### src/rtl/booth_radix4_mult.sv
// Iterative radix-4 Booth multiplier with runtime signed/unsigned mode and start/ready/done handshake.
// Latency STEPS+1 edges from accept to done; start is only taken while ready=1, never queued.
module booth_radix4_mult #(
  parameter int DATA_WIDTH = 8
) (
  input  logic                      clk,
  input  logic                      rst,
  input  logic                      start,
  input  logic                      signed_mode,
  input  logic [DATA_WIDTH-1:0]     multiplicand,
  input  logic [DATA_WIDTH-1:0]     multiplier,
  output logic                      ready,
  output logic                      done,
  output logic [2*DATA_WIDTH-1:0]   product
);

  localparam int W         = DATA_WIDTH;
  localparam int XW        = (W % 2 == 0) ? W + 2 : W + 1;
  localparam int STEPS     = XW / 2;
  localparam int CNT_WIDTH = $clog2(STEPS + 1);

  typedef enum logic [1:0] {S_IDLE, S_CALC, S_DONE} state_t;

  state_t               state, state_nx;
  logic [XW:0]          ac;
  logic [XW-1:0]        q_reg;
  logic                 q_m1;
  logic [XW:0]          m_ext;
  logic [CNT_WIDTH-1:0] cnt;

  logic                 accept;
  logic                 last_step;
  logic                 m_sx, q_sx;
  logic [XW:0]          m_load;
  logic [XW-1:0]        q_load;
  logic [XW:0]          m_dbl;
  logic [XW:0]          addend;
  logic [XW:0]          sum;
  logic [2*XW+1:0]      shifted;

  assign accept    = start & ready;
  assign last_step = (cnt == CNT_WIDTH'(STEPS - 1));

  // Extension to XW bits keeps unsigned values positive when seen as signed.
  assign m_sx   = signed_mode & multiplicand[W-1];
  assign q_sx   = signed_mode & multiplier[W-1];
  assign m_load = {{(XW + 1 - W){m_sx}}, multiplicand};
  assign q_load = {{(XW - W){q_sx}}, multiplier};

  assign m_dbl = {m_ext[XW-1:0], 1'b0};

  always_comb begin
    addend = '0;
    case ({q_reg[1:0], q_m1})
      3'b001, 3'b010: addend = m_ext;
      3'b011:         addend = m_dbl;
      3'b100:         addend = -m_dbl;
      3'b101, 3'b110: addend = -m_ext;
      default:        addend = '0;
    endcase
  end

  assign sum = ac + addend;
  // Arithmetic shift of {AC,Q,q-1} by two, with the freshly added AC.
  assign shifted = {sum[XW], sum[XW], sum, q_reg[XW-1:1]};

  always_ff @(posedge clk) begin
    if (rst) state <= S_IDLE;
    else     state <= state_nx;
  end

  always_comb begin
    state_nx = state;
    ready    = 1'b0;
    done     = 1'b0;
    case (state)
      S_IDLE: begin
        ready = 1'b1;
        if (start) state_nx = S_CALC;
      end
      S_CALC: begin
        if (last_step) state_nx = S_DONE;
      end
      S_DONE: begin
        ready    = 1'b1;
        done     = 1'b1;
        state_nx = start ? S_CALC : S_IDLE;
      end
      default: state_nx = S_IDLE;
    endcase
  end

  always_ff @(posedge clk) begin
    if (rst) begin
      ac      <= '0;
      q_reg   <= '0;
      q_m1    <= 1'b0;
      m_ext   <= '0;
      cnt     <= '0;
      product <= '0;
    end else if (accept) begin
      ac      <= '0;
      q_reg   <= q_load;
      q_m1    <= 1'b0;
      m_ext   <= m_load;
      cnt     <= '0;
    end else if (state == S_CALC) begin
      ac    <= shifted[2*XW+1:XW+1];
      q_reg <= shifted[XW:1];
      q_m1  <= shifted[0];
      cnt   <= cnt + CNT_WIDTH'(1);
      if (last_step) product <= shifted[2*W:1];
    end
  end

endmodule

### config.mk
export PLATFORM = asap7
export DESIGN_NAME = booth_radix4_mult
export DESIGN_NICKNAME = d
export VERILOG_FILES = /design/src/rtl/booth_radix4_mult.sv
export SDC_FILE = /design/constraint.sdc
export NUM_CORES = 1
export LEC_CHECK = 0
export ABC_AREA = 1
export BUFFER_PORTS_ARGS = -buffer_cell BUFx3_ASAP7_75t_R
export CAP_MARGIN = 20
export CORE_ASPECT_RATIO = 1.4
export CORE_MARGIN = 2
export CORE_UTILIZATION = 40
export CORNER = WC
export CTS_CLUSTER_SIZE = 24
export DETAILED_ROUTE_END_ITERATION = 8
export SLEW_MARGIN = 0
export SYNTH_ARGS = -nofsm -noshare
export SYNTH_HDL_FRONTEND = slang
export SYNTH_SLANG_ARGS = --single-unit
export TNS_END_PERCENT = 5
### constraint.sdc
# times in ps, capacitances in fF
create_clock -name clk -period 739 [get_ports clk]
set_clock_uncertainty 15 [all_clocks]
set_input_delay 36.95 -clock clk [delete_from_list [all_inputs] [get_ports clk]]
set_output_delay 36.95 -clock clk [all_outputs]
set_load 1 [all_outputs]
### asap7_excerpts/config.mk
# Some lines of asap7/config.mk
# The design's config.mk overrides what is set with ?=.
export DONT_USE_CELLS          = *x1p*_ASAP7* *xp*_ASAP7*
export DONT_USE_CELLS          += SDF* ICG*
export MIN_ROUTING_LAYER       ?= M2
export MIN_CLK_ROUTING_LAYER   ?= M4
export MAX_ROUTING_LAYER       ?= M7
### asap7_excerpts/tech.lef
# Some lines of asap7/lef/asap7_tech_1x_201209.lef
LAYER M2
  TYPE ROUTING ;
  DIRECTION HORIZONTAL ;
  WIDTH 0.018 ;
  PITCH 0.045 0.036 ;
END M2
LAYER M3
  TYPE ROUTING ;
  DIRECTION VERTICAL ;
  PITCH 0.036 ;
  WIDTH 0.018 ;
END M3
LAYER M4
  TYPE ROUTING ;
  DIRECTION HORIZONTAL ;
  PITCH 0.048 ;
  WIDTH 0.024 ;
END M4
LAYER M5
  TYPE ROUTING ;
  DIRECTION VERTICAL ;
  PITCH 0.048 ;
  WIDTH 0.024 ;
END M5
LAYER M6
  TYPE ROUTING ;
  DIRECTION HORIZONTAL ;
  PITCH 0.064 ;
  WIDTH 0.032 ;
END M6
LAYER M7
  TYPE ROUTING ;
  DIRECTION VERTICAL ;
  PITCH 0.064 ;
  WIDTH 0.032 ;
  TYPE ROUTING ;
  DIRECTION VERTICAL ;
END M7
# Some lines of asap7/lef/asap7sc7p5t_28_R_1x_220121a.lef
SITE asap7sc7p5t
  CLASS CORE ;
  SIZE 0.054 BY 0.270 ;
END asap7sc7p5t
### asap7_excerpts/setRC.tcl
# Some lines of asap7/setRC.tcl
# kohm/um and fF/um, for estimates until the routed wires are extracted.
set_layer_rc -layer M2 -resistance 4.62311E-02 -capacitance 1.84542E-01
set_layer_rc -layer M3 -resistance 3.63251E-02 -capacitance 1.53955E-01
set_layer_rc -layer M4 -resistance 2.03083E-02 -capacitance 1.89434E-01
set_layer_rc -layer M5 -resistance 1.93005E-02 -capacitance 1.71593E-01
set_layer_rc -layer M6 -resistance 1.18619E-02 -capacitance 1.76146E-01
set_layer_rc -layer M7 -resistance 1.25311E-02 -capacitance 1.47030E-01
set_wire_rc -signal -resistance 3.23151E-02 -capacitance 1.73323E-01
set_wire_rc -clock -resistance 5.13971E-02 -capacitance 1.44549E-01
### asap7_excerpts/cells.lib
/* Excerpt of the cell library that the flow read, with its values unchanged. It holds, for a
   selection of cell families, the type with the most instances after synthesis (run 1). It also
   covers part of the worst setup path after synthesis (run 1). Delay tables are given for some arcs
   of that path, cut to the rows and columns near its slews and loads. Of an arc's conditions, only
   those that set its delay on the path are kept. Units and nominal conditions, the same in each
   file, are given once. Other cells, attributes and tables are omitted. */
/* asap7/lib/NLDM/asap7sc7p5t_AO_RVT_SS_nldm_211120.lib.gz */
library (asap7sc7p5t_AO_RVT_SS_nldm_211120) {
  delay_model : table_lookup;
  capacitive_load_unit (1,ff);
  leakage_power_unit : "1pW";
  time_unit : "1ps";
  voltage_unit : "1V";
  input_threshold_pct_fall : 50;
  input_threshold_pct_rise : 50;
  nom_temperature : 100;
  nom_voltage : 0.63;
  output_threshold_pct_fall : 50;
  output_threshold_pct_rise : 50;
  slew_lower_threshold_pct_fall : 10;
  slew_lower_threshold_pct_rise : 10;
  slew_upper_threshold_pct_fall : 90;
  slew_upper_threshold_pct_rise : 90;
  operating_conditions (PVT_0P63V_100C) {
    process : 1;
    temperature : 100;
    voltage : 0.63;
  }
  lu_table_template (delay_template_7x7_x1) {
    variable_1 : input_net_transition;
    variable_2 : total_output_net_capacitance;
  }
  cell (AOI21x1_ASAP7_75t_R) {
    area : 0.11664;
    pin (Y) {
      direction : output;
      function : "(!A1 * !B) + (!A2 * !B)";
      timing () {
        related_pin : "B";
        timing_sense : negative_unate;
        timing_type : combinational;
        when : "(A1 * !A2)";
        cell_fall (delay_template_7x7_x1) {
          index_1 ("40, 80");
          index_2 ("0.72, 1.44");
          values ( \
            "19.1656, 23.3249", \
            "25.931, 31.9735" \
          );
        }
      }
    }
    pin (A1) {
      direction : input;
      capacitance : 1.02945;
      rise_capacitance : 1.02081;
      fall_capacitance : 1.02945;
    }
    pin (A2) {
      direction : input;
      capacitance : 0.885352;
      rise_capacitance : 0.885352;
      fall_capacitance : 0.883103;
    }
    pin (B) {
      direction : input;
      capacitance : 1.06635;
      rise_capacitance : 1.06635;
      fall_capacitance : 1.06424;
    }
  }
}
/* asap7/lib/NLDM/asap7sc7p5t_INVBUF_RVT_SS_nldm_220122.lib.gz */
library (asap7sc7p5t_INVBUF_RVT_SS_nldm_211120) {
  lu_table_template (delay_template_7x7_x1) {
    variable_1 : input_net_transition;
    variable_2 : total_output_net_capacitance;
  }
  cell (INVx1_ASAP7_75t_R) {
    area : 0.04374;
    leakage_power () {
      value : 707.158;
    }
    pin (Y) {
      direction : output;
      function : "!A";
    }
    pin (A) {
      direction : input;
      capacitance : 0.578766;
      rise_capacitance : 0.578766;
      fall_capacitance : 0.578112;
    }
  }
  cell (INVx3_ASAP7_75t_R) {
    area : 0.0729;
    pin (Y) {
      direction : output;
      function : "!A";
      timing () {
        related_pin : "A";
        timing_sense : negative_unate;
        timing_type : combinational;
        cell_fall (delay_template_7x7_x1) {
          index_1 ("40, 80, 160");
          index_2 ("1.44, 2.88, 5.76, 11.52");
          values ( \
            "14.9617, 19.5175, 26.2252, 36.3408", \
            "19.9924, 26.2912, 36.0137, 49.9321", \
            "26.8484, 35.6306, 49.2485, 68.9588" \
          );
        }
      }
    }
    pin (A) {
      direction : input;
      capacitance : 1.64217;
      rise_capacitance : 1.64217;
      fall_capacitance : 1.6398;
    }
  }
}
/* asap7/lib/NLDM/asap7sc7p5t_OA_RVT_SS_nldm_211120.lib.gz */
library (asap7sc7p5t_OA_RVT_SS_nldm_211120) {
  cell (OA21x2_ASAP7_75t_R) {
    area : 0.10206;
    leakage_power () {
      value : 2495.68;
    }
    pin (Y) {
      direction : output;
      function : "(A1 * B) + (A2 * B)";
    }
    pin (A1) {
      direction : input;
      capacitance : 0.513005;
      rise_capacitance : 0.508331;
      fall_capacitance : 0.513005;
    }
    pin (A2) {
      direction : input;
      capacitance : 0.542924;
      rise_capacitance : 0.542924;
      fall_capacitance : 0.542145;
    }
    pin (B) {
      direction : input;
      capacitance : 0.531608;
      rise_capacitance : 0.531608;
      fall_capacitance : 0.525547;
    }
  }
}
/* asap7/lib/NLDM/asap7sc7p5t_SEQ_RVT_SS_nldm_220123.lib */
library (asap7sc7p5t_SEQ_RVT_SS_nldm_220123) {
  cell (DFFHQNx1_ASAP7_75t_R) {
    area : 0.2916;
    leakage_power () {
      value : 3148.24;
    }
    pin (QN) {
      direction : output;
      function : "IQN";
    }
    pin (CLK) {
      direction : input;
      capacitance : 0.446638;
      rise_capacitance : 0.446567;
      fall_capacitance : 0.446638;
    }
    pin (D) {
      direction : input;
      capacitance : 0.524726;
      rise_capacitance : 0.524726;
      fall_capacitance : 0.518657;
    }
    ff (IQN,IQNN) {
      clocked_on : "CLK";
      next_state : "!D";
    }
  }
}
/* asap7/lib/NLDM/asap7sc7p5t_SIMPLE_RVT_SS_nldm_211120.lib.gz */
library (asap7sc7p5t_SIMPLE_RVT_SS_nldm_211120) {
  lu_table_template (delay_template_7x7_x1) {
    variable_1 : input_net_transition;
    variable_2 : total_output_net_capacitance;
  }
  cell (AND2x2_ASAP7_75t_R) {
    area : 0.08748;
    pin (Y) {
      direction : output;
      function : "(A * B)";
      timing () {
        related_pin : "B";
        timing_sense : positive_unate;
        timing_type : combinational;
        cell_fall (delay_template_7x7_x1) {
          index_1 ("20, 40, 80");
          index_2 ("1.44, 2.88");
          values ( \
            "33.7086, 38.4094", \
            "40.9098, 45.5245", \
            "52.0512, 57.0897" \
          );
        }
      }
    }
    pin (A) {
      direction : input;
      capacitance : 0.447496;
      rise_capacitance : 0.447496;
      fall_capacitance : 0.437154;
    }
    pin (B) {
      direction : input;
      capacitance : 0.490388;
      rise_capacitance : 0.489888;
      fall_capacitance : 0.490388;
    }
  }
  cell (FAx1_ASAP7_75t_R) {
    area : 0.20412;
    pin (CON) {
      direction : output;
      function : "(!A * !B) + (!A * !CI) + (!B * !CI)";
      timing () {
        related_pin : "CI";
        timing_sense : negative_unate;
        timing_type : combinational;
        when : "(A * !B)";
        cell_fall (delay_template_7x7_x1) {
          index_1 ("40, 80, 160");
          index_2 ("0.72, 1.44");
          values ( \
            "31.6799, 38.2585", \
            "41.8858, 50.4605", \
            "55.2905, 67.4817" \
          );
        }
      }
    }
    pin (SN) {
      direction : output;
      function : "(A * B * !CI) + (A * !B * CI) + (!A * B * CI) + (!A * !B * !CI)";
    }
    pin (A) {
      direction : input;
      capacitance : 1.68142;
      rise_capacitance : 1.68142;
      fall_capacitance : 1.67812;
    }
    pin (B) {
      direction : input;
      capacitance : 1.83977;
      rise_capacitance : 1.83875;
      fall_capacitance : 1.83977;
    }
    pin (CI) {
      direction : input;
      capacitance : 1.3961;
      rise_capacitance : 1.3915;
      fall_capacitance : 1.3961;
    }
  }
  cell (NAND2x2_ASAP7_75t_R) {
    area : 0.1458;
    pin (Y) {
      direction : output;
      function : "(!A) + (!B)";
      timing () {
        related_pin : "B";
        timing_sense : negative_unate;
        timing_type : combinational;
        cell_rise (delay_template_7x7_x1) {
          index_1 ("20, 40");
          index_2 ("2.88, 5.76, 11.52, 23.04");
          values ( \
            "22.496, 32.0957, 50.7864, 87.796", \
            "29.5775, 39.4848, 58.0699, 95.0399" \
          );
        }
      }
    }
    pin (A) {
      direction : input;
      capacitance : 1.79122;
      rise_capacitance : 1.79122;
      fall_capacitance : 1.73033;
    }
    pin (B) {
      direction : input;
      capacitance : 1.91095;
      rise_capacitance : 1.91095;
      fall_capacitance : 1.90864;
    }
  }
}
Word level (Yosys, flattened, before mapping)
Index checks and enable logic that the tools add are counted.
- bits in registers: 50
- input port bits: 20
- output and inout port bits: 18
- word-level logic and storage cells: 43
- add/sub/neg operators: 4
- equality and inequality tests: 11
- muxes and demuxes: 9
- bitwise logic cells: 4
- reduce and logical (&&, ||, !) cells: 8
- operators by type and width (operator ; number):
    11-bit one-hot mux with 4 select lines ; 1
    11-bit negation ; 2
    10-bit two-way mux ; 2
    3-bit equality test (second input constant) ; 4
    11-bit adder ; 1
    2-bit OR reduction ; 4
    3-bit by 2-bit equality test with 1-bit output (second input constant) ; 2
    2-bit one-hot mux with 3 select lines ; 1
    2-bit two-way mux ; 2
    2-bit inequality test (second input constant) ; 2
    3-bit by 1-bit adder with 3-bit output (second input constant) ; 1
    1-bit AND ; 3
    3-bit by 1-bit equality test with 1-bit output (second input constant) ; 1
    1-bit two-way mux ; 3
    3-bit AND reduction ; 1
    2-bit by 1-bit equality test with 1-bit output (second input constant) ; 1
    2-bit equality test (second input constant) ; 1
    2-bit logical NOT ; 1
    2-bit AND reduction ; 1
    2-bit nonzero test ; 1
    1-bit inverter ; 1

Depth between registers and ports, before layout
Gate-level depths: netlist (run 1).
- depth after elaboration: 6
- depth in mapped cells: 15

Least setup slack after synthesis (run 1)
Ideal clock, no wire load.
- path kind: register -> register
- from: reg q_m1
- to: reg ac[5]
- arrival: 607.2 ps
- setup slack: 86.8 ps
- cell stages (with the launch flop): 14
- buffers on the path: 0
- clock period less this slack: 652.2 ps
- cells stage by stage: DFFHQNx1 AND2x2 NAND2x2 INVx3 OA21x2 AO221x1 FAx1 FAx1 INVx1 AOI21x1 OAI21x1 OAI21x1 XOR2x2 AOI21x1
- cells in the longest elaborated chain, start to end: 4
- RTL lines (element ; RTL line ; RTL):
    from (decl) ; 27 ; logic q_m1;
    from (signal assigned) ; 110 ; q_m1 <= shifted[0];
    3-bit equality test, or another cell as far along ; 54 ; case ({q_reg[1:0], q_m1})
    2-bit OR reduction ; 54 ;
    11-bit one-hot mux with 4 select lines (*) ; 54 ;
    11-bit adder (*) ; 63 ; assign sum = ac + addend;
    to (signal assigned) ; 108 ; ac <= shifted[2*XW+1:XW+1];
    to (decl) ; 25 ; logic [XW:0] ac;
Mark *: on every way between the ends. The rest lies on a longest branch, timed or not.
A chain may end at the register's enable or synchronous reset.

Worst setup path in the final report (run 1)
Ends and elaborated chain as after synthesis.

Cells and area after synthesis (run 1), for the excerpt's cell types
- instances and area (cell ; number ; area (sq um)):
    INVx1 ; 75 ; 3.280
    DFFHQNx1 ; 50 ; 14.580
    OA21x2 ; 43 ; 4.389
    AOI21x1 ; 31 ; 3.616
    AND2x2 ; 11 ; 0.962
    NAND2x2 ; 8 ; 1.166
    FAx1 ; 2 ; 0.408
    INVx3 ; 2 ; 0.146
    other types (28) ; 186 ; 20.048
    total ; 408 ; 48.595

Cell delays on the worst setup path before layout (run 1)
Ideal clock, no wire load.
- path kind: register -> register
- launch clock arrival: 0.0 ps
- arcs (cell ; pins ; edges ; input transition (ps) ; load (fF) ; cell delay (ps)):
    DFFHQNx1 ; CLK to QN ; rise to fall ; 0.0 ; 4.34 ; 98.1
    AND2x2 ; B to Y ; fall to fall ; 68.5 ; 2.46 ; 52.3
    NAND2x2 ; B to Y ; fall to rise ; 22.0 ; 8.06 ; 40.3
    INVx3 ; A to Y ; rise to fall ; 68.2 ; 4.94 ; 30.6
    OA21x2 ; A1 to Y ; fall to fall ; 32.5 ; 0.45 ; 39.2
    AO221x1 ; C to Y ; fall to fall ; 13.1 ; 1.84 ; 54.5
    FAx1 ; B to CON ; fall to rise ; 30.2 ; 3.27 ; 71.7
    FAx1 ; CI to CON ; rise to fall ; 122.6 ; 0.58 ; 47.0
    INVx1 ; A to Y ; fall to rise ; 55.4 ; 1.97 ; 34.6
    AOI21x1 ; B to Y ; rise to fall ; 42.3 ; 0.87 ; 20.5
    OAI21x1 ; A2 to Y ; fall to rise ; 25.0 ; 1.66 ; 26.1
    OAI21x1 ; A2 to Y ; rise to fall ; 36.8 ; 2.22 ; 25.8
    XOR2x2 ; A to Y ; fall to fall ; 31.4 ; 1.77 ; 48.9
    AOI21x1 ; A2 to Y ; fall to rise ; 20.5 ; 0.52 ; 17.6
- arrival: 607.2 ps
- data required time: 694.0 ps
- setup slack: 86.8 ps

==> results of run 1 <==
power by group through the flow:
stage,Sequential (mW),Clock [mW],Combinational (mW)
final,0.0707,0.0353,0.0472
after CTS,0.0707,0.0358,0.0474
after floorplan,0.0720,0,0.0412
after global placement,0.0734,0,0.0455
after global routing,0.0710,0.0376,0.0498
after detailed placement,0.0734,0,0.0457
what timing repair did:
| action | in CTS | in global routing |
|---|---|---|
| endpoints found under the hold margin | 19 | 1 |
| hold buffers | 23 | 1 |
| endpoints found under the setup margin | 0 | 0 |
worst max-delay path by stage:
stage,startpoint,endpoint,slack [ps],depth (start not counted)
floorplan,q_m1$_SDFFE_PP0P_,ac[5]$_SDFFE_PP0P_,87,13
global placement,q_m1$_SDFFE_PP0P_,product[15]$_SDFFE_PP0P_,63,13
detailed placement,q_m1$_SDFFE_PP0P_,ac[5]$_SDFFE_PP0P_,53,13
CTS,q_m1$_SDFFE_PP0P_,ac[5]$_SDFFE_PP0P_,47,13
global route,q_m1$_SDFFE_PP0P_,ac[7]$_SDFFE_PP0P_,21,14
finish,q_m1$_SDFFE_PP0P_,ac[5]$_SDFFE_PP0P_,52,13
through the flow:
step	std cells	power [mW]	area, um^2	hold slack (ps)
6_report	559	0.153	56.3	6.20
5_1_grt	559	0.158	56.3	3.47
4_1_cts	558	0.154	56.3	0.139
3_5_place_dp	527	0.119	53.6	58.4
3_3_place_gp	527	0.119	53.6	57.9
2_1_floorplan	408	0.113	48.6	34.7
synth_stat cells (all sizes together) (2+ instances only):
cell type,n
OA21,43
OR3,3
INV,79
BUF,16
AND3,9
DFFHQN,50
NAND3,11
AND2,11
AO21,27
NOR3,4
OAI21,28
FA,2
AO32,5
XOR2,13
AOI21,31
OA211,2
NOR2,34
NAND2,32
tightest hold or removal path, delay by kind of cell:
kind | cells | cell delay (ps)
AND/OR/NAND/NOR | 2 | 38
AO/OA/AOI/OAI | 1 | 13
buffers and inverters | 2 | 49
kinds of logic after synthesis:
family	after synthesis	synth area share
AO/OA/AOI/OAI	140	0.311
AND/OR/NAND/NOR	106	0.232
buffers and inverters	95	0.0996
flip-flops	50	0.300
XOR/XNOR	14	0.0465
adder cells (fa/ha/maj)	3	0.0111
per-layer routing:
metal  vias to the layer above  GRT usage  share of wire  routed length, um
M1                        1421          -              -                  -
M2                        1832     0.0970           0.35                336
M3                         105      0.125           0.55                536
M4                          26     0.0197          0.067                 65
M5                           0     0.0156          0.032                 31
M6                           0          0              0                  0
M7                           -          0              0                  0
layout make-up:
class / instances / area (um^2) / area share
clock inverters: 2 / 0.394 / 0.00699
inverters: 79 / 3.54 / 0.0629
well taps: 94 / 2.74 / 0.0487
repair buffers: 65 / 5.28 / 0.0937
clock buffers: 6 / 0.627 / 0.0111
flip-flops and latches: 50 / 14.6 / 0.259
multi-input cells: 263 / 29.2 / 0.518
==> results.toml, run 1 <==
[yosys]
ys_warn_count = 1
syn_area_um2 = 48.6
synthFlopType = "DFFHQNx1"
synth_top_cell_area_share = 0.300
synth.largest_area_cell = "DFFHQNx1"
synth_area_leaders = "DFFHQNx1, OA21x2, AOI21x1"
syn_area_per_cell_um2 = 0.119
synth_cell_type_count = 36
async_reset_ff_frac = 0
ys_seq_area_frac = 0.300
synth_cells = 408
synth_seq_cells = 50
syn_nets = 430

[worst_setup_path]
crit_family = "compound AO/OA/AOI/OAI gates"
crit_fanout = 8
worst-r2r-cell-count = 13
cp.required_ps = 791
cp_slowest_cell = "DFFHQNx1"
crit_path_start_kind = "flop"
cp-end-kind = "flop"
critical-path-max-stage-delay_ps = 115
worstSetupPathType = "flop to flop"
critPathBufInv = 2
rr_startpoint = "q_m1$_SDFFE_PP0P_"
cp_cell_sequence = "AND2x2, NAND2x2, INVx3, OA21x2, AO221x1, FAx1, FAx1, INVx1, AOI21x1, OAI21x1, OAI21x1, XOR2x2, AOI21x1"
r2r_slack_ps = 52
arrival_ps = 739
rr_endpoint = "ac[5]$_SDFFE_PP0P_"

[job]
maxCapViolCount = 0

[drt]
drc = 0
num_vias = 3384
wire_per_inst_um = 1.74
drtPass1Iterations = 2
antenna_left = 0
vias_per_cell = 6.05
routed_wl_um = 970
drt_iter0_markers = 45

[placed_design]
gp_congestion = 0.560
port_buffers = 37
hpwl_um = 793
pre_cts_ws_ps = 53.5

[timing]
timing.final.crit_share = 0.930
worstMarginPinSlew_ps = 199
rsz0062_at_grt = "no"
finalHoldViolations = 0
fin_setup_tns_ps = 0
slew_viol_final = 0
worst_slack_ps = 51.9
relSlewSlack = 0.379
fin_crit_ps = 687
finalSetupViolations = 0
max_freq_ghz = 1.46

[cells_and_area]
syn_to_final_growth_pct = 15.9
nFillCells = 665
nNetsFinal = 486
final_common_cell = "INVx1"
largest_reg_flops = 16
drive_above_1_share = 0.344
layout_common_cells = "INVx1, DFFHQNx1, OA21x2"
antenna_cells = 0
utilization = 0.481

[outcome]
status = "complete, no violations"

[power_and_ir_drop]
p_sw_mw = 0.0528
p_leak_nw = 711
pwr_density_cell_nw_per_um2 = 2720
clock_power_share = 0.231
p_int_mw = 0.0997
p_seq_frac = 0.461
p_comb_frac = 0.308
irDropWorstVdd_mv = 0.879
swShare = 0.345

[worst_hold_path]
hold_depth = 5
holdPathEnd = "q_reg[6]$_SDFFE_PP0P_"
hp-start = "multiplier[6]"
hold_class = "primary input to flop"

[floorplanning]
num_io_pins = 38
dieArea_um2 = 227
die_h_um = 17.0
core_um2 = 117
die_x_um = 13.3
num_rows = 47
initial_core_util = 0.415

[clock_tree]
clock-root-buffer = "BUFx4"
ctsResizeCount = 0
cts_buffer_depth = 2
cts_buffers = 5
clkSlewWorstSetupHoldPaths_ps = 48
cts_setup_buffers = 0
clkLatencyLatePin_ps = 88
cts_tree = "done"
htree_levels = 2
cts.sinks = 50

[grt]
grt_pass1_wl_um = 1590
grt_use_total = 0.0537
grt_pass1_vias = 3286
grt_max_degree = 29
overflow = 0
(Power assumes the default switching activity.)
==> run 2: changes to the inputs <==
- BUFFER_PORTS_ARGS: -buffer_cell BUFx3_ASAP7_75t_R -> -buffer_cell BUFx2_ASAP7_75t_R
- CORE_MARGIN: 2 -> default
==> run 2 against run 1 <==
Against the previous run:
- combinational power decreased by 1%
- critical path depth unchanged
- sequential cell count unchanged
- die area decreased by 25%
- global-route usage up 1.7 points
- setup slack improved by 0.70 ps
- final cell count grew 0.18%
- final area is 0.96% lower
==> results.toml, run 2 (same netlist as run 1, synthesis figures left out) <==
[worst_setup_path]
critical-path-max-stage-delay_ps = 115
rr_startpoint = "q_m1$_SDFFE_PP0P_"
arrival_ps = 739
rr_endpoint = "product[15]$_SDFFE_PP0P_"
worst-r2r-cell-count = 13
cp-end-kind = "flop"
crit_path_start_kind = "flop"
r2r_slack_ps = 53
cp.required_ps = 792
cp_slowest_cell = "DFFHQNx1"
cp-startpoint = "q_m1$_SDFFE_PP0P_"
cp_cell_sequence = "AND2x2, NAND2x2, INVx3, OA21x2, AO221x1, FAx1, FAx1, INVx1, AOI21x1, OAI21x1, OAI21x1, XOR2x2, AOI21x1"
crit_end = "product[15]$_SDFFE_PP0P_"
worstSetupPathType = "flop to flop"
crit_fanout = 8

[power_and_ir_drop]
clock_power_share = 0.237
swShare = 0.355
p_seq_frac = 0.460
irDropWorstVdd_mv = 1.12
power_mw = 0.154
p_comb_frac = 0.303
pwr_density_cell_nw_per_um2 = 2760
p_int_mw = 0.0985
p_leak_nw = 683
p_sw_mw = 0.0546

[drt]
wire_per_inst_um = 1.65
m3_length_um = 524
routed_wl_um = 925
vias_per_cell = 6.08
drt_iter0_markers = 59
num_vias = 3402
drc = 0
drtPass1Iterations = 3
wl_m2_um = 328
antenna_left = 0
dr_wl_m4_um = 49

[timing]
worstMarginPinSlew_ps = 191
fin_setup_tns_ps = 0
fin_crit_ps = 686
finalHoldViolations = 0
hold_ws_ps = 5.50
timing.final.crit_share = 0.929
relSlewSlack = 0.402
worst_slack_ps = 52.6
finalSetupViolations = 0
slew_viol_final = 0
rsz0062_at_grt = "no"
max_freq_ghz = 1.46

[placed_design]
place_inst = 529
hpwl_um = 759
gp_congestion = 0.565
pre_cts_ws_ps = 55.9
port_buffers = 37

[cells_and_area]
drive_above_1_share = 0.343
layout_common_cells = "INVx1, BUFx2, DFFHQNx1"
largest_reg_flops = 16
syn_to_final_growth_pct = 14.8
instances_no_fill = 560
antenna_cells = 0
final_common_cell = "INVx1"
nNetsFinal = 485

[floorplanning]
num_io_pins = 38
num_rows = 48
initial_core_util = 0.404
die_x_um = 11.3
dieArea_um2 = 170
core_um2 = 120
die_h_um = 15.0

[clock_tree]
htree_levels = 2
cts_buffer_depth = 2
cts_tree = "done"
cts_setup_buffers = 0
clkLatencyLatePin_ps = 89
clkSlewWorstSetupHoldPaths_ps = 50
clock-root-buffer = "BUFx4"
cts.sinks = 50
cts_buffers = 5

[grt]
grt_max_degree = 26
grt_use_total = 0.0709
overflow = 0
grt_pass1_vias = 3405
grt_pass1_wl_um = 1540

[outcome]
status = "complete, no violations"

[worst_hold_path]
hold_depth = 5
hold_class = "primary input to flop"

[job]
maxCapViolCount = 0
[run 2: what timing repair did]
action	in CTS	in global routing
gates resized for setup	0	0
endpoints found under the hold margin	19	0
hold buffers	23	0
[run 2: cell type report]
type | instances | area (um^2)
inverters | 79 | 3.54
fillers | 675 | 64.6
flip-flops and latches | 50 | 14.6
clock buffers | 5 | 0.510
repair buffers | 64 | 4.67
clock inverters | 3 | 0.525
well taps | 96 | 2.80
multi-input cells | 263 | 29.2
[run 2: worst max-delay path, delay by kind of cell (launching register included)]
family	cells	cell delay, ps
flops	1	115
simple gates	2	97
buf+inv	2	71
compound gates	6	192
xor+xnor	1	51
fa+ha+maj	2	123
[run 2: per-layer routing]
layer	GRT usage	part of all wire
M6	0	0
M7	0	0
M3	0.167	0.57
M5	0.0178	0.023
M4	0.0167	0.053
M2	0.137	0.35
[run 2: worst min path at each step]
stage	endpoint	start	slack, ps
3_3_place_gp	m_ext[8]$_SDFFE_PP0P_	signed_mode	62
3_5_place_dp	m_ext[8]$_SDFFE_PP0P_	signed_mode	61
2_1_floorplan	q_reg[0]$_SDFFE_PP0P_	multiplier[0]	35
4_1_cts	m_ext[7]$_SDFFE_PP0P_	multiplicand[7]	5
6_report	q_reg[6]$_SDFFE_PP0P_	multiplier[6]	6
5_1_grt	q_reg[6]$_SDFFE_PP0P_	multiplier[6]	3
[run 2: power by group through the flow]
| stage | combinational, mW | sequential (mW) | clock, mW |
|---|---|---|---|
| 4_1_cts | 0.0468 | 0.0707 | 0.0371 |
| 2_1_floorplan | 0.0412 | 0.0720 | 0 |
| 3_5_place_dp | 0.0451 | 0.0735 | 0 |
| 5_1_grt | 0.0491 | 0.0710 | 0.0386 |
| 3_3_place_gp | 0.0450 | 0.0734 | 0 |
| 6_report | 0.0466 | 0.0707 | 0.0365 |
[run 2: metrics by stage]
| stage | util | cell area [um^2] |
|---|---|---|
| after global placement | 0.441 | 53.1 |
| after CTS | 0.464 | 55.8 |
| after global routing | 0.464 | 55.8 |
| after detailed placement | 0.441 | 53.1 |
| after floorplan | - | 48.6 |
| final | 0.464 | 55.8 |
==> run 3: changes to the inputs <==
- CORE_UTILIZATION: 40 -> 60
- PLACE_DENSITY: default -> 0.82
==> run 3 against run 2 <==
Against the previous run:
- global-route usage grew 2.6 points
- critical endpoint is now ac[5]$_SDFFE_PP0P_
- fmax shrank 1.6%
- setup slack lost 11 ps
- critical path depth is the same
- via count grew 3.1%
- highest routed layer unchanged
==> results.toml, run 3 (same netlist as run 1, synthesis figures left out) <==
[outcome]
status = "complete, no violations"

[worst_setup_path]
crit_family = "compound AO/OA/AOI/OAI gates"
cp_cell_sequence = "AND2x2, NAND2x2, INVx3, OA21x2, AO221x1, FAx1, FAx1, INVx1, AOI21x1, OAI21x1, OAI21x1, XOR2x2, AOI21x1"
worstSetupPathType = "flop to flop"
critical-path-max-stage-delay_ps = 124
cp-end-kind = "flop"
crit_fanout = 8
critPathBufInv = 2
crit_path_start_kind = "flop"
arrival_ps = 751
cp_slowest_cell = "DFFHQNx1"
cp.required_ps = 793

[timing]
timing.final.crit_share = 0.944
finalHoldViolations = 0
max_freq_ghz = 1.43
fin_setup_tns_ps = 0
relSlewSlack = 0.407
fin_crit_ps = 698
rsz0062_at_grt = "no"
worstMarginPinSlew_ps = 190
worst_slack_ps = 41.5
hold_ws_ps = 3.52
slew_viol_final = 0
finalSetupViolations = 0

[placed_design]
gp_congestion = 0.576
pre_cts_ws_ps = 55.9
port_buffers = 37
dpl-instance-area_um2 = 52.5
hpwl_um = 711

[power_and_ir_drop]
p_int_mw = 0.105
swShare = 0.337
p_comb_frac = 0.298
irDropWorstVdd_mv = 1.17
p_leak_nw = 693
p_sw_mw = 0.0536
p_seq_frac = 0.446
clock_power_share = 0.256
pwr_density_cell_nw_per_um2 = 2840

[drt]
dr_wl_m4_um = 56
wire_per_inst_um = 1.68
num_vias = 3507
wl_m2_um = 303
m3_length_um = 533
drt_iter0_markers = 43
vias_per_cell = 6.38
routed_wl_um = 925
drtPass1Iterations = 2
drc = 0
top_layer_used = "M5"
antenna_left = 0

[floorplanning]
num_rows = 39
die_h_um = 12.6
dieArea_um2 = 121
num_io_pins = 38
initial_core_util = 0.610
core_um2 = 79.6
die_x_um = 9.61

[clock_tree]
cts_buffers = 5
clkSlewWorstSetupHoldPaths_ps = 83
htree_levels = 2
cts.sinks = 50
clock-root-buffer = "BUFx2"
clkLatencyLatePin_ps = 93
cts_tree = "done"
cts_buffer_depth = 2

[grt]
grt_max_degree = 29
grt_use_total = 0.0973
grt_pass1_vias = 3483
grt_pass1_wl_um = 1520
overflow = 0

[cells_and_area]
layout_common_cells = "BUFx2, INVx1, DFFHQNx1"
antenna_cells = 0
stdcell_area_um2 = 56.0
drive_above_1_share = 0.354
final_common_cell = "BUFx2"
nNetsFinal = 493
largest_reg_flops = 16
syn_to_final_growth_pct = 15.3

[worst_hold_path]
hold_class = "primary input to flop"

[job]
maxCapViolCount = 0
run 3: cell types whose count changed in the layout (fill, tap and decap cells not counted), sizes merged:
cell	previous run	this run
INV	81	80
BUF	69	78
run 3: final timing paths:
kind	from	endpoint	slack, ps	cells past startpoint
max	q_m1$_SDFFE_PP0P_	ac[5]$_SDFFE_PP0P_	41	13
min	multiplier[7]	q_reg[8]$_SDFFE_PP0P_	4	5
max reg2reg	q_m1$_SDFFE_PP0P_	ac[5]$_SDFFE_PP0P_	41	13
min reg2reg	product[0]$_SDFFE_PP0P_	product[0]$_SDFFE_PP0P_	61	1
run 3: repair_timing:
action	CTS	global route
setup buffers	0	0
resized for setup	0	0
hold endpoints to repair	21	4
endpoints found under the setup margin	0	0
hold buffers	28	4
run 3: cell type report:
cell class                      instances  area (um^2)
Multi-Input combinational cell        263         29.2
Clock buffer                            6        0.802
Inverter                               79         3.54
Tap cell                               78         2.27
Fill cell                             413         23.6
Timing Repair Buffer                   72         5.25
Clock inverter                          2        0.423
Sequential cell                        50         14.6
run 3: routing by layer:
| layer | track usage | vias up |
|---|---|---|
| M5 | 0.0293 | 0 |
| M1 | - | 1435 |
| M6 | 0 | 0 |
| M3 | 0.230 | 155 |
| M7 | 0 | - |
| M4 | 0.0245 | 31 |
| M2 | 0.182 | 1886 |
run 3: through the flow:
step | total power [mW] | util | cells
3_5_place_dp | 0.118 | 0.659 | 510
3_3_place_gp | 0.118 | 0.659 | 510
5_1_grt | 0.163 | 0.704 | 550
2_1_floorplan | 0.113 | - | 408
6_report | 0.159 | 0.704 | 550
4_1_cts | 0.159 | 0.700 | 546
run 3: worst reg2reg max path, stage by stage (launching register included):
cell and delay (ps):
DFFHQNx1 124, AND2x2 55, NAND2x2 45, INVx3 36, OA21x2 41, AO221x1 56
FAx1 75, FAx1 50, INVx1 36, AOI21x1 21, OAI21x1 27, OAI21x1 27
XOR2x2 50, AOI21x1 19
run 3: power by group through the flow:
stage	Sequential [mW]	Clock, mW	Combinational (mW)
after CTS	0.0709	0.0409	0.0469
after detailed placement	0.0734	0	0.0448
after global placement	0.0734	0	0.0444
after global routing	0.0713	0.0426	0.0495
final	0.0710	0.0407	0.0474
after floorplan	0.0720	0	0.0412
